File: src/rtl/vga_box_renderer.sv
`default_nettype none
// ============================================================================
//  Module   : vga_box_renderer
//  Purpose  : Two-stage pixel generator behind the 1024x768 timing driver.
//             Draws a screen border and a square that bounces off the edges,
//             moving once per frame on the falling edge of vertical sync.
//  Revision : 1.0 - initial release
// ============================================================================
module vga_box_renderer #(
  parameter int          H_RES      = 1024,
  parameter int          V_RES      = 768,
  parameter int          BOX_SIZE   = 64,
  parameter int          STEP       = 4,
  parameter logic [11:0] BG_RGB     = 12'h000,
  parameter logic [11:0] BORDER_RGB = 12'hFFF
) (
  input  logic        clk_vga,
  input  logic        rst,
  input  logic        hs_in,
  input  logic        vs_in,
  input  logic [11:0] hc_visible,
  input  logic [11:0] vc_visible,
  input  logic        pause,
  input  logic [11:0] box_rgb,
  output logic        hs,
  output logic        vs,
  output logic [3:0]  vga_r,
  output logic [3:0]  vga_g,
  output logic [3:0]  vga_b,
  output logic [10:0] box_x,
  output logic [10:0] box_y
);

  localparam logic [11:0] c_STEP   = 12'(STEP);
  localparam logic [11:0] c_MIN    = 12'd1;
  localparam logic [11:0] c_X_MAX  = 12'(H_RES - BOX_SIZE);
  localparam logic [11:0] c_Y_MAX  = 12'(V_RES - BOX_SIZE);
  localparam logic [11:0] c_X_LAST = 12'(H_RES - 1);
  localparam logic [11:0] c_Y_LAST = 12'(V_RES - 1);
  localparam logic [11:0] c_BOX    = 12'(BOX_SIZE);

  // Stage-1 registers; r_vs1 doubles as the delayed vs_in for edge detection
  logic        r_hs1;
  logic        r_vs1;
  logic [11:0] r_hc1;
  logic [11:0] r_vc1;
  logic [11:0] r_rgb;
  logic        r_dir_x;
  logic        r_dir_y;

  logic        w_tick;
  logic [11:0] w_bx;
  logic [11:0] w_by;
  logic [10:0] w_nx;
  logic [10:0] w_ny;
  logic        w_ndx;
  logic        w_ndy;
  logic        w_active;
  logic        w_border;
  logic        w_in_box;
  logic [11:0] w_rgb;

  // Zero-extended positions so box+size and pos+step never overflow
  assign w_bx   = {1'b0, box_x};
  assign w_by   = {1'b0, box_y};
  assign w_tick = r_vs1 & ~vs_in;

  // Stage 1: capture sync and coordinates from the timing driver
  always_ff @(posedge clk_vga or posedge rst) begin
    if (rst) begin
      r_hs1 <= 1'b1;
      r_vs1 <= 1'b1;
      r_hc1 <= '0;
      r_vc1 <= '0;
    end else begin
      r_hs1 <= hs_in;
      r_vs1 <= vs_in;
      r_hc1 <= hc_visible;
      r_vc1 <= vc_visible;
    end
  end

  // Next box position/direction per axis; clamps to the limit on a bounce
  always_comb begin
    w_nx  = box_x;
    w_ny  = box_y;
    w_ndx = r_dir_x;
    w_ndy = r_dir_y;
    if (r_dir_x) begin
      if (w_bx + c_STEP >= c_X_MAX) begin
        w_nx  = c_X_MAX[10:0];
        w_ndx = 1'b0;
      end else begin
        w_nx  = box_x + c_STEP[10:0];
      end
    end else begin
      if (w_bx <= c_MIN + c_STEP) begin
        w_nx  = c_MIN[10:0];
        w_ndx = 1'b1;
      end else begin
        w_nx  = box_x - c_STEP[10:0];
      end
    end
    if (r_dir_y) begin
      if (w_by + c_STEP >= c_Y_MAX) begin
        w_ny  = c_Y_MAX[10:0];
        w_ndy = 1'b0;
      end else begin
        w_ny  = box_y + c_STEP[10:0];
      end
    end else begin
      if (w_by <= c_MIN + c_STEP) begin
        w_ny  = c_MIN[10:0];
        w_ndy = 1'b1;
      end else begin
        w_ny  = box_y - c_STEP[10:0];
      end
    end
  end

  // Motion state advances only on an unpaused frame tick (inside vsync)
  always_ff @(posedge clk_vga or posedge rst) begin
    if (rst) begin
      box_x   <= 11'd1;
      box_y   <= 11'd1;
      r_dir_x <= 1'b1;
      r_dir_y <= 1'b1;
    end else if (w_tick && !pause) begin
      box_x   <= w_nx;
      box_y   <= w_ny;
      r_dir_x <= w_ndx;
      r_dir_y <= w_ndy;
    end
  end

  // Colour select: blanking, then border, then box, then background
  always_comb begin
    w_active = (r_hc1 != 12'd0) && (r_vc1 != 12'd0);
    w_border = (r_hc1 == 12'd1) || (r_hc1 == c_X_LAST) ||
               (r_vc1 == 12'd1) || (r_vc1 == c_Y_LAST);
    w_in_box = (r_hc1 >= w_bx) && (r_hc1 < w_bx + c_BOX) &&
               (r_vc1 >= w_by) && (r_vc1 < w_by + c_BOX);
    w_rgb    = 12'h000;
    if (w_active) begin
      if (w_border)      w_rgb = BORDER_RGB;
      else if (w_in_box) w_rgb = box_rgb;
      else               w_rgb = BG_RGB;
    end
  end

  // Stage 2: register colour together with the matching sync pulses
  always_ff @(posedge clk_vga or posedge rst) begin
    if (rst) begin
      hs    <= 1'b1;
      vs    <= 1'b1;
      r_rgb <= '0;
    end else begin
      hs    <= r_hs1;
      vs    <= r_vs1;
      r_rgb <= w_rgb;
    end
  end

  assign vga_r = r_rgb[11:8];
  assign vga_g = r_rgb[7:4];
  assign vga_b = r_rgb[3:0];

endmodule
`default_nettype wire
File: config.mk
export PLATFORM = asap7
export DESIGN_NAME = vga_box_renderer
export DESIGN_NICKNAME = d
export VERILOG_FILES = /design/src/rtl/vga_box_renderer.sv
export SDC_FILE = /design/constraint.sdc
export NUM_CORES = 1
export LEC_CHECK = 0
export BUFFER_PORTS_ARGS = -buffer_cell BUFx2_ASAP7_75t_R
export CAP_MARGIN = 30
export CORE_UTILIZATION = 35
export CORNER = TC
export CTS_BUF_LIST = BUFx4_ASAP7_75t_R BUFx8_ASAP7_75t_R BUFx16f_ASAP7_75t_R
export CTS_CLUSTER_DIAMETER = 50
export CTS_CLUSTER_SIZE = 12
export DETAILED_ROUTE_END_ITERATION = 10
export PLACE_DENSITY = 0.52
export SETUP_SLACK_MARGIN = 50.0
export SLEW_MARGIN = 20
export SYNTH_ARGS = -nofsm -noshare
export SYNTH_HDL_FRONTEND = slang
export SYNTH_SLANG_ARGS = --single-unit
File: constraint.sdc
# times in ps, capacitances in fF
create_clock -name clk_vga -period 440 [get_ports clk_vga]
set_input_delay 66 -clock clk_vga [delete_from_list [all_inputs] [get_ports clk_vga]]
set_output_delay 66 -clock clk_vga [all_outputs]
set_load 3 [all_outputs]
==> key figures, run 1 <==
Synthesis
  – Synth Flop Type: DFFASRHQNx1
  – Ranking of synthesized cells by area: DFFASRHQNx1 (38%), AO21x1 (5.2%), OA211x2 (4.7%), AO31x2 (4.5%), INVx1 (4.3%)
  – Sequential-to-total area share from yosys stat: 37.7%
  – Synthesized flop and latch total: 62
  – YS warnings: 1
  – Mapped Avg Cell Area: 0.137 sq um
  – Synth cell types: 41
  – Asr flop ratio synth: 100%
  – Cell count after synthesis: 454
  – Synth area leader: DFFASRHQNx1
  – Yosys top cell area share: 37.7%
  – Mapped cell area: 62.4 sq um

Finish
  – Multi-input gate area: 33.5 sq um
  – Commonest non-fill, non-tap cells in the layout: BUFx2 (100), DFFASRHQNx1 (62), TIEHIx1 (62), INVx1 (60), AO21x1 (37)
  – Total area of sequential cells: 23.5 sq um
  – FILL cells: 917
  – Antenna diodes: 0
  – Final cell count without fillers: 706
  – Nets: 644
  – Final instance area: 74.9 sq um
  – Layout overhead on the synthesized area: 20.1%
  – Core Util, Final: 42.6%
  – Commonest non-fill, non-tap cell in the layout: BUFx2
  – Share of layout cells above drive strength 1: 39.5%

STA
  – Final-report hold violation count: 0
  – Max-slew headroom: 33.8%
  – Setup ws final: 67.9 ps
  – Achievable Freq: 2.69 GHz
  – Final Setup Violations: 0
  – Worst Tran Pin Value: 212 ps
  – Final period utilization: 84.6%
  – Final Max Slew Viols: 0
  – TNS Setup: 0 ps
  – Hold Slack: 18.1 ps
  – RSZ-0062 raised after global routing: false
  – Worst clock skew: 4.85 ps
  – Tmin final: 372 ps

Clock network
  – Max clock buf depth: 2
  – CTS root buf: BUFx4
  – CTS buffer count: 9
  – Cts repair resizes: 0
  – # clock sinks: 62
  – CTS tree: built
  – H-tree depth: 3
  – Clk Latency, worst-skew pair: 63 ps
  – Reg clk slew, reported paths: 21 ps

Floorplan
  – Chip Height: 15.4 um
  – Top Ports: 77
  – Core ar.: 176 sq um
  – Chip width: 15.4 um
  – Die area: 236 sq um
  – Row cnt: 49
  – Initial Utilization: 35.5%

Placed design
  – Placer Congestion: 0.551
  – Post-DP HPWL: 1070 um
  – Place WS: 71.5 ps
  – Post-DP Area: 71.5 sq um
  – Port-buffer cells: 74
  – Inst Count DP: 664

Detailed routing
  – Routed wl M3: 628 um
  – Vias/cell: 6.85
  – M4 WL: 124 um
  – Length of the first detailed-routing pass in iterations: 4
  – WL per Instance: 1.98 um
  – Routed length on M2: 600 um
  – Initial DRC Count: 96
  – Routed via count: 4835
  – Overall routed net length: 1400 um
  – Antenna Nets Post-Route: 0
  – DRC: 0

Status
  – Status: finished clean

Power
  – Total Power: 0.492 mW
  – P per Cell Area: 6560 nW/um^2
  – VDD IR-drop max: 1.55 mV
  – Pleak: 55.4 nW

Setup path
  – Worst-path fanout max: 12
  – Worst EP required: 483 ps
  – CP Capture Type: flip-flop
  – Internal reg-to-reg setup slack: 68 ps
  – Critical Path Source Type: flip-flop
  – Worst R2R Start: r_hc1[8]
  – Arrival @ worst endpoint: 415 ps
  – CP Class: flip-flop to flip-flop
  – Crit path from: r_hc1[8]

Global routing
  – Total grt overflow: 0
  – Largest net degree at the start of global routing: 37
  – Global Route Usage Sum: 7.32%
  – Number of global-route vias before repair: 4359
  – First-pass GRT wire length: 2160 um

Run
  – Max_cap viols: 0

Hold path
  – Path category of the worst min-delay check: primary input to flip-flop
  – Hold path start: hc_visible[1]
-- cell type report --
class / count / share of cell area (%)
multi-input combinational: 297 / 44.8
sequential: 62 / 31.4
timing repair buffer: 106 / 10.5
tap: 98 / 3.81
inverter: 63 / 3.74
tie: 64 / 3.74
clock buffer: 12 / 1.73
clock inverter: 4 / 0.350
-- worst paths after layout --
check,end,cells past startpoint
setup / recovery,r_rgb[10],6
hold / removal,r_hc1[1],2
setup reg to reg,r_rgb[10],6
hold reg to reg,hs,1
max in group asynchronous,box_y[3],3
min in group asynchronous,r_hc1[11],2
-- synth_stat cells, types with 11 or more instances --
cell	number
NAND2x1	20
INVx1	61
AND3x1	22
AND4x1	13
OR3x1	15
DFFASRHQNx1	62
XNOR2x2	12
OA21x2	16
NOR2x1	12
OA211x2	25
BUFx2	26
AO21x1	37
OR2x2	15
AO31x2	12
AND2x2	20
OR4x1	11
-- worst max-delay path, stage by stage (launching register included) --
cell,delay [ps]
DFFASRHQNx1,86
OR4x1,44
OR5x1,47
OR4x1,42
NAND2x1,12
AO32x1,71
AO31x2,47
-- state kept, by name, indices dropped and copies added, names as in the netlist --
signal   flops
r_dir_y      1
r_hc1       12
r_hs1        1
r_rgb       12
r_dir_x      1
hs           1
box_x       10
r_vc1       12
vs           1
r_vs1        1
box_y       10
-- layer usage --
layer | track usage (%) | up-vias | share of wire, %
M1 | - | 1850 | -
M5 | 2.64 | 0 | 3.1
M7 | 0 | - | 0
M6 | 0 | 0 | 0
M2 | 17.9 | 2663 | 43
M3 | 13.4 | 276 | 45
M4 | 2.13 | 46 | 8.9
-- where the power goes --
group	switching [mW]	total, mW	internal (mW)
Sequential	0.0269	0.169	0.142
Combinational	0.106	0.206	0.0999
Clock	0.0614	0.116	0.0550
Total	0.194	0.492	0.297
-- cells by family (layout without fill, tap and decap cells) --
| family | Yosys count | in the layout | synth area share, % |
|---|---|---|---|
| AO/OA/AOI/OAI | 144 | 144 | 29.2 |
| XOR/XNOR | 15 | 15 | 3.86 |
| adder cells (fa/ha/maj) | 3 | 3 | 0.631 |
| buffers and inverters | 93 | 185 | 8.43 |
| flip-flops | 62 | 62 | 37.7 |
| other | 2 | 64 | 0.140 |
| AND/OR/NAND/NOR | 135 | 135 | 20.1 |
-- timing repair --
item / 4_1_cts / 5_1_grt
setup buffers: 0 / 0
endpoints found under the hold margin: 16 / 10
hold buffers: 16 / 10
Power figures use the tool's default switching activity.
==> run 2: changes to the inputs <==
--- a/config.mk
+++ b/config.mk
@@ -13,7 +13,7 @@
 export CTS_CLUSTER_DIAMETER = 50
 export CTS_CLUSTER_SIZE = 12
 export DETAILED_ROUTE_END_ITERATION = 10
-export PLACE_DENSITY = 0.52
+export PLACE_DENSITY = 0.54
 export SETUP_SLACK_MARGIN = 50.0
 export SLEW_MARGIN = 20
 export SYNTH_ARGS = -nofsm -noshare
==> constraint.sdc (replaced) <==
# times in ps, capacitances in fF
create_clock -name clk_vga -period 340 [get_ports clk_vga]
set_input_delay 51 -clock clk_vga [delete_from_list [all_inputs] [get_ports clk_vga]]
set_output_delay 51 -clock clk_vga [all_outputs]
set_load 3 [all_outputs]
==> run 2 against run 1 <==
Against the previous run:
- cell count is 13% higher
- final area up 12%
- hold slack got worse by 13 ps
- clock-buffer cell count grew 1
- clock skew decreased by 0.69 ps
- register-to-register slack lost 51 ps
- power rose by 46%
- die area stayed put
- sequential share of layout area shrank 3.5 points
- global-route usage increased by 0.59 points
- combinational power grew 68%
- first-iteration DRC count grew 35%
- critical endpoint is now r_rgb[8]
==> key figures, run 2 (synthesis gave the netlist of run 1 again) <==
Status
  – Status: finished clean

Floorplan
  – Top Ports: 77
  – Initial Utilization: 35.5%
  – Core ar.: 176 sq um
  – Die area: 236 sq um
  – Chip Height: 15.4 um
  – Chip width: 15.4 um
  – Row cnt: 49

Power
  – VDD IR-drop max: 2.58 mV
  – Total Power: 0.718 mW
  – P per Cell Area: 8530 nW/um^2
  – Pleak: 71.1 nW

Global routing
  – Global Route Usage Sum: 7.91%
  – Largest net degree at the start of global routing: 35
  – Number of global-route vias before repair: 4810
  – Total grt overflow: 0
  – First-pass GRT wire length: 2350 um

STA
  – Achievable Freq: 3.10 GHz
  – Worst clock skew: 4.16 ps
  – RSZ-0062 raised after global routing: true
  – Max-slew headroom: 45.2%
  – TNS Setup: 0 ps
  – Hold Slack: 5.30 ps
  – Final Setup Violations: 0
  – Worst Tran Pin Value: 175 ps
  – Final-report hold violation count: 0
  – Final Max Slew Viols: 0
  – Final period utilization: 95.0%
  – Tmin final: 323 ps

Finish
  – Commonest non-fill, non-tap cells in the layout: BUFx2 (123), BUFx3 (66), DFFASRHQNx1 (62), TIEHIx1 (62), INVx1 (58)
  – Largest regs: r_hc1 x12, r_rgb x12, r_vc1 x12
  – Final cell count without fillers: 800
  – Antenna diodes: 0
  – Share of layout cells above drive strength 1: 48.6%
  – Layout overhead on the synthesized area: 35.0%
  – Commonest non-fill, non-tap cell in the layout: BUFx2
  – Final instance area: 84.3 sq um
  – Nets: 738
  – FILL cells: 951

Detailed routing
  – Routed length on M2: 613 um
  – DRC: 0
  – M4 WL: 122 um
  – Length of the first detailed-routing pass in iterations: 3
  – WL per Instance: 1.87 um
  – Initial DRC Count: 130
  – Routed wl M3: 717 um
  – Overall routed net length: 1500 um
  – Routed via count: 5242
  – Vias/cell: 6.55
  – Antenna Nets Post-Route: 0
  – Top layer in use: M5

Clock network
  – Clk Latency, worst-skew pair: 63 ps
  – # clock sinks: 62
  – CTS buffer count: 9
  – Max clock buf depth: 2
  – H-tree depth: 3
  – CTS tree: built
  – Reg clk slew, reported paths: 20 ps
  – CTS root buf: BUFx4

Setup path
  – R2r worst-path depth: 7
  – Top Family by Delay on Critical Path: compound AO/OA/AOI/OAI gates
  – Arrival @ worst endpoint: 380 ps
  – Worst EP required: 397 ps
  – Critical Path Source Type: flip-flop
  – Max incr delay on CP: 77 ps
  – Internal reg-to-reg setup slack: 17 ps
  – CP Capture Type: flip-flop
  – R2r endpoint: r_rgb[8]
  – Crit-path cells: OR4x1 -> OA21x2 -> AO21x1 -> OA211x2 -> OA211x2 -> AO221x2 -> AO31x2
  – WP buf/inv: 0
  – Worst-path fanout max: 6
  – CP max-delay cell: DFFASRHQNx1
  – Crit path from: box_x[7]
  – CP Class: flip-flop to flip-flop
  – Most used cell, CP: OA211x2
  – Worst R2R Start: box_x[7]

Placed design
  – Placer Congestion: 0.549
  – Post-DP Area: 74.7 sq um
  – Port-buffer cells: 74
  – Post-DP HPWL: 1090 um
  – Inst Count DP: 699

Hold path
  – Path category of the worst min-delay check: primary input to flip-flop
  – Hold path start: hc_visible[11]
  – WHS Endpoint: r_hc1[11]
  – Worst Hold Depth: 2

Run
  – Max_cap viols: 0
==> run 2: routing by layer <==
layer  vias up  global-route usage, %
M5           0                   2.69
M3         295                   15.3
M4          49                   2.37
M2        2853                   18.4
M6           0                      0
M7           -                      0
M1        2045                      -
==> run 2: power breakdown <==
group	internal, mW	switching (mW)
clock network	0.0848	0.0776
logic	0.182	0.164
registers	0.184	0.0252
==> run 2: metrics by stage <==
stage / setup slack [ps] / utilization (%)
6_report: 17.0 / 47.9
5_1_grt: 9.60 / 47.9
4_1_cts: 17.6 / 46.3
3_5_place_dp: 4.71 / 42.5
3_3_place_gp: 6.13 / 42.5
2_1_floorplan: -2.95 / -
==> run 2: timing repair <==
| action | 4_1_cts | 5_1_grt |
|---|---|---|
| hold buffers | 26 | 23 |
| endpoints found under the setup margin | 20 | 30 |
| cloned | 3 | 0 |
| hold endpoints to repair | 26 | 23 |
| gates resized for setup | 11 | 10 |
| setup buffers | 26 | 7 |
| pin swaps | 19 | 12 |
==> run 2: area by class of cell <==
class	instances	area [sq um]	area share, %
Sequential cell	62	23.5	27.9
Timing Repair Buffer	198	16.1	19.1
Tap cell	98	2.86	3.39
Clock inverter	3	0.204	0.242
Inverter	63	2.84	3.37
Clock buffer	13	1.55	1.83
Tie cell	64	2.80	3.32
Multi-Input combinational cell	299	34.5	40.9
==> run 2: worst max-delay path by stage <==
stage | to | cells after the start
3_3_place_gp | r_rgb[11] | 7
2_1_floorplan | r_rgb[10] | 9
3_5_place_dp | r_rgb[11] | 7
4_1_cts | r_rgb[8] | 7
6_report | r_rgb[8] | 7
5_1_grt | r_rgb[4] | 7
==> run 3: changes to the inputs <==
--- a/config.mk
+++ b/config.mk
@@ -5,6 +5,7 @@
 export SDC_FILE = /design/constraint.sdc
 export NUM_CORES = 1
 export LEC_CHECK = 0
+export ABC_AREA = 1
 export BUFFER_PORTS_ARGS = -buffer_cell BUFx2_ASAP7_75t_R
 export CAP_MARGIN = 30
 export CORE_UTILIZATION = 35
==> run 3 against run 2 <==
Against the previous run:
- synthesized area up 4.6%
- hold slack worse by 1.0 ps
- power up 34%
- final area up 3.5%
- sequential cell count unchanged
- cell count up 5.0%
- setup slack better by 4.9 ps
- clock skew down 0.35 ps
- register-to-register slack better by 5 ps
- sequential share of layout area down 0.93 points
- largest power group unchanged
- highest routed layer unchanged
==> key figures, run 3 <==
Finish
  – Final instance area: 87.2 sq um
  – Share of layout cells above drive strength 1: 41.1%
  – Commonest non-fill, non-tap cells in the layout: BUFx2 (126), DFFASRHQNx1 (62), TIEHIx1 (62), BUFx3 (62), INVx1 (59)
  – Largest regs: r_hc1 x12, r_rgb x12, r_vc1 x12
  – Commonest non-fill, non-tap cell in the layout: BUFx2
  – Final cell count without fillers: 840
  – Layout overhead on the synthesized area: 33.5%
  – Nets: 776
  – Antenna diodes: 0

Run
  – Max_cap viols: 0

Detailed routing
  – DRC: 0
  – WL per Instance: 1.76 um
  – Length of the first detailed-routing pass in iterations: 3
  – Overall routed net length: 1480 um
  – Initial DRC Count: 63
  – Routed via count: 5101
  – Vias/cell: 6.07
  – Antenna Nets Post-Route: 0

Clock network
  – CTS root buf: BUFx4
  – Reg clk slew, reported paths: 24 ps
  – CTS tree: built
  – CTS buffer count: 9
  – H-tree depth: 3
  – # clock sinks: 62
  – Clk Latency, worst-skew pair: 64 ps
  – Max clock buf depth: 2

STA
  – Final Setup Violations: 0
  – Worst Tran Pin Value: 129 ps
  – Achievable Freq: 3.14 GHz
  – Max-slew headroom: 59.8%
  – Final Max Slew Viols: 0
  – Final-report hold violation count: 0
  – Tmin final: 318 ps
  – Final period utilization: 93.6%
  – RSZ-0062 raised after global routing: true
  – Worst clock skew: 3.81 ps

Placed design
  – Port-buffer cells: 74
  – Post-DP HPWL: 1130 um
  – Post-DP Area: 77.1 sq um
  – Placer Congestion: 0.565
  – Inst Count DP: 730

Synthesis
  – YS warnings: 1
  – Mapped Avg Cell Area: 0.135 sq um
  – Sequential-to-total area share from yosys stat: 36.0%
  – Yosys top cell area share: 36.0%
  – Mapped cell area: 65.3 sq um
  – Synth Flop Type: DFFASRHQNx1
  – Synth cell types: 43
  – Cell count after synthesis: 484
  – Top-count cell post-synth: INVx1
  – Synth area leader: DFFASRHQNx1
  – Top post-synthesis cells by count: INVx1 (64), DFFASRHQNx1 (62), NAND2x1 (61), NOR2x1 (39)
  – Ranking of synthesized cells by area: DFFASRHQNx1 (36%), NAND2x1 (8.2%), NOR2x1 (5.2%), AOI21x1 (5.2%), OAI21x1 (4.6%)
  – Asr flop ratio synth: 100%
  – Synthesized flop and latch total: 62

Setup path
  – Arrival @ worst endpoint: 364 ps
  – CP Class: flip-flop to flip-flop
  – CP Capture Type: flip-flop
  – Worst EP required: 386 ps
  – Critical Path Source Type: flip-flop
  – Worst-path fanout max: 5

Global routing
  – Total grt overflow: 0
  – Number of global-route vias before repair: 4917
  – First-pass GRT wire length: 2340 um
  – Global Route Usage Sum: 7.50%
  – Largest net degree at the start of global routing: 23

Floorplan
  – Top Ports: 77
  – Initial Utilization: 35.5%
  – Chip Height: 15.7 um
  – Die area: 245 sq um
  – Chip width: 15.7 um
  – Row cnt: 50
  – Core ar.: 184 sq um

Power
  – Pleak: 72.1 nW
  – P per Cell Area: 11100 nW/um^2
  – VDD IR-drop max: 2.89 mV

Hold path
  – Path category of the worst min-delay check: primary input to asynchronous set/reset pin

Status
  – Status: finished clean
[run 3: cells by family after synthesis]
family / share of synthesized area (%)
XOR/XNOR: 7.17
flip-flops: 36.0
AO/OA/AOI/OAI: 20.5
other: 0.134
AND/OR/NAND/NOR: 26.3
buffers and inverters: 9.87
[run 3: final timing paths]
path                       slack (ps)  depth (start not counted)  endpoint        from
hold / removal                      4                          2  r_rgb[2]         rst
hold reg to reg                    46                          1        hs       r_hs1
setup / recovery                   22                         12  r_rgb[3]    box_y[6]
setup reg to reg                   22                         12  r_rgb[3]    box_y[6]
min in group clk_vga                7                          3  r_rgb[3]  box_rgb[3]
max in group asynchronous         240                          3        hs         rst
[run 3: critical path, cell delays in order (launching register included)]
cell	delay, ps
DFFASRHQNx1	68
BUFx3	28
NOR2x2	22
AND2x4	28
OAI21x1	11
NAND2x1	20
NOR2x1	15
NAND3x1	19
OAI21x1	16
NOR2x2	19
BUFx6f	24
NAND3x1	12
AOI21x1	13
[run 3: final cells by class]
| class | instances | area [sq um] |
|---|---|---|
| fillers | 994 | 96.5 |
| multi-input cells | 319 | 35.7 |
| flip-flops and latches | 62 | 23.5 |
| repair buffers | 202 | 16.6 |
| inverters | 77 | 3.79 |
| well taps | 100 | 2.92 |
| tie cells | 64 | 2.80 |
| clock buffers | 10 | 1.09 |
| clock inverters | 6 | 0.744 |
[run 3: what timing repair did]
| item | in CTS | in global routing |
|---|---|---|
| hold buffers | 36 | 16 |
| endpoints found under the setup margin | 26 | 30 |
| gates cloned | 2 | 0 |
| hold endpoints to repair | 26 | 16 |
| gates resized for setup | 7 | 5 |
| setup buffers | 26 | 14 |
| pin swaps | 21 | 22 |
[run 3: through the flow]
step	hold WS, ps	worst slack (ps)	power [mW]	utilization, %	setup TNS (ps)
5_1_grt	0.689	10.1	1.00	47.5	0
4_1_cts	0.151	22.4	0.947	46.0	0
3_3_place_gp	46.8	0.624	0.738	42.0	0
3_5_place_dp	47.5	-2.32	0.740	42.0	-14.8
2_1_floorplan	40.6	18.6	0.666	-	0
6_report	4.29	21.9	0.965	47.5	0
[run 3: where the power goes]
group / switching [mW] / internal (mW)
registers: 0.0271 / 0.204
logic: 0.304 / 0.271
clock network: 0.0920 / 0.0664
[run 3: per-layer routing]
| layer | wire length, um | GRT usage [%] | part of all wire, % |
|---|---|---|---|
| M7 | 0 | 0 | 0 |
| M6 | 0 | 0 | 0 |
| M5 | 57 | 2.44 | 3.9 |
| M4 | 85 | 2.22 | 5.8 |
| M3 | 805 | 16.8 | 54 |
| M2 | 530 | 14.7 | 36 |
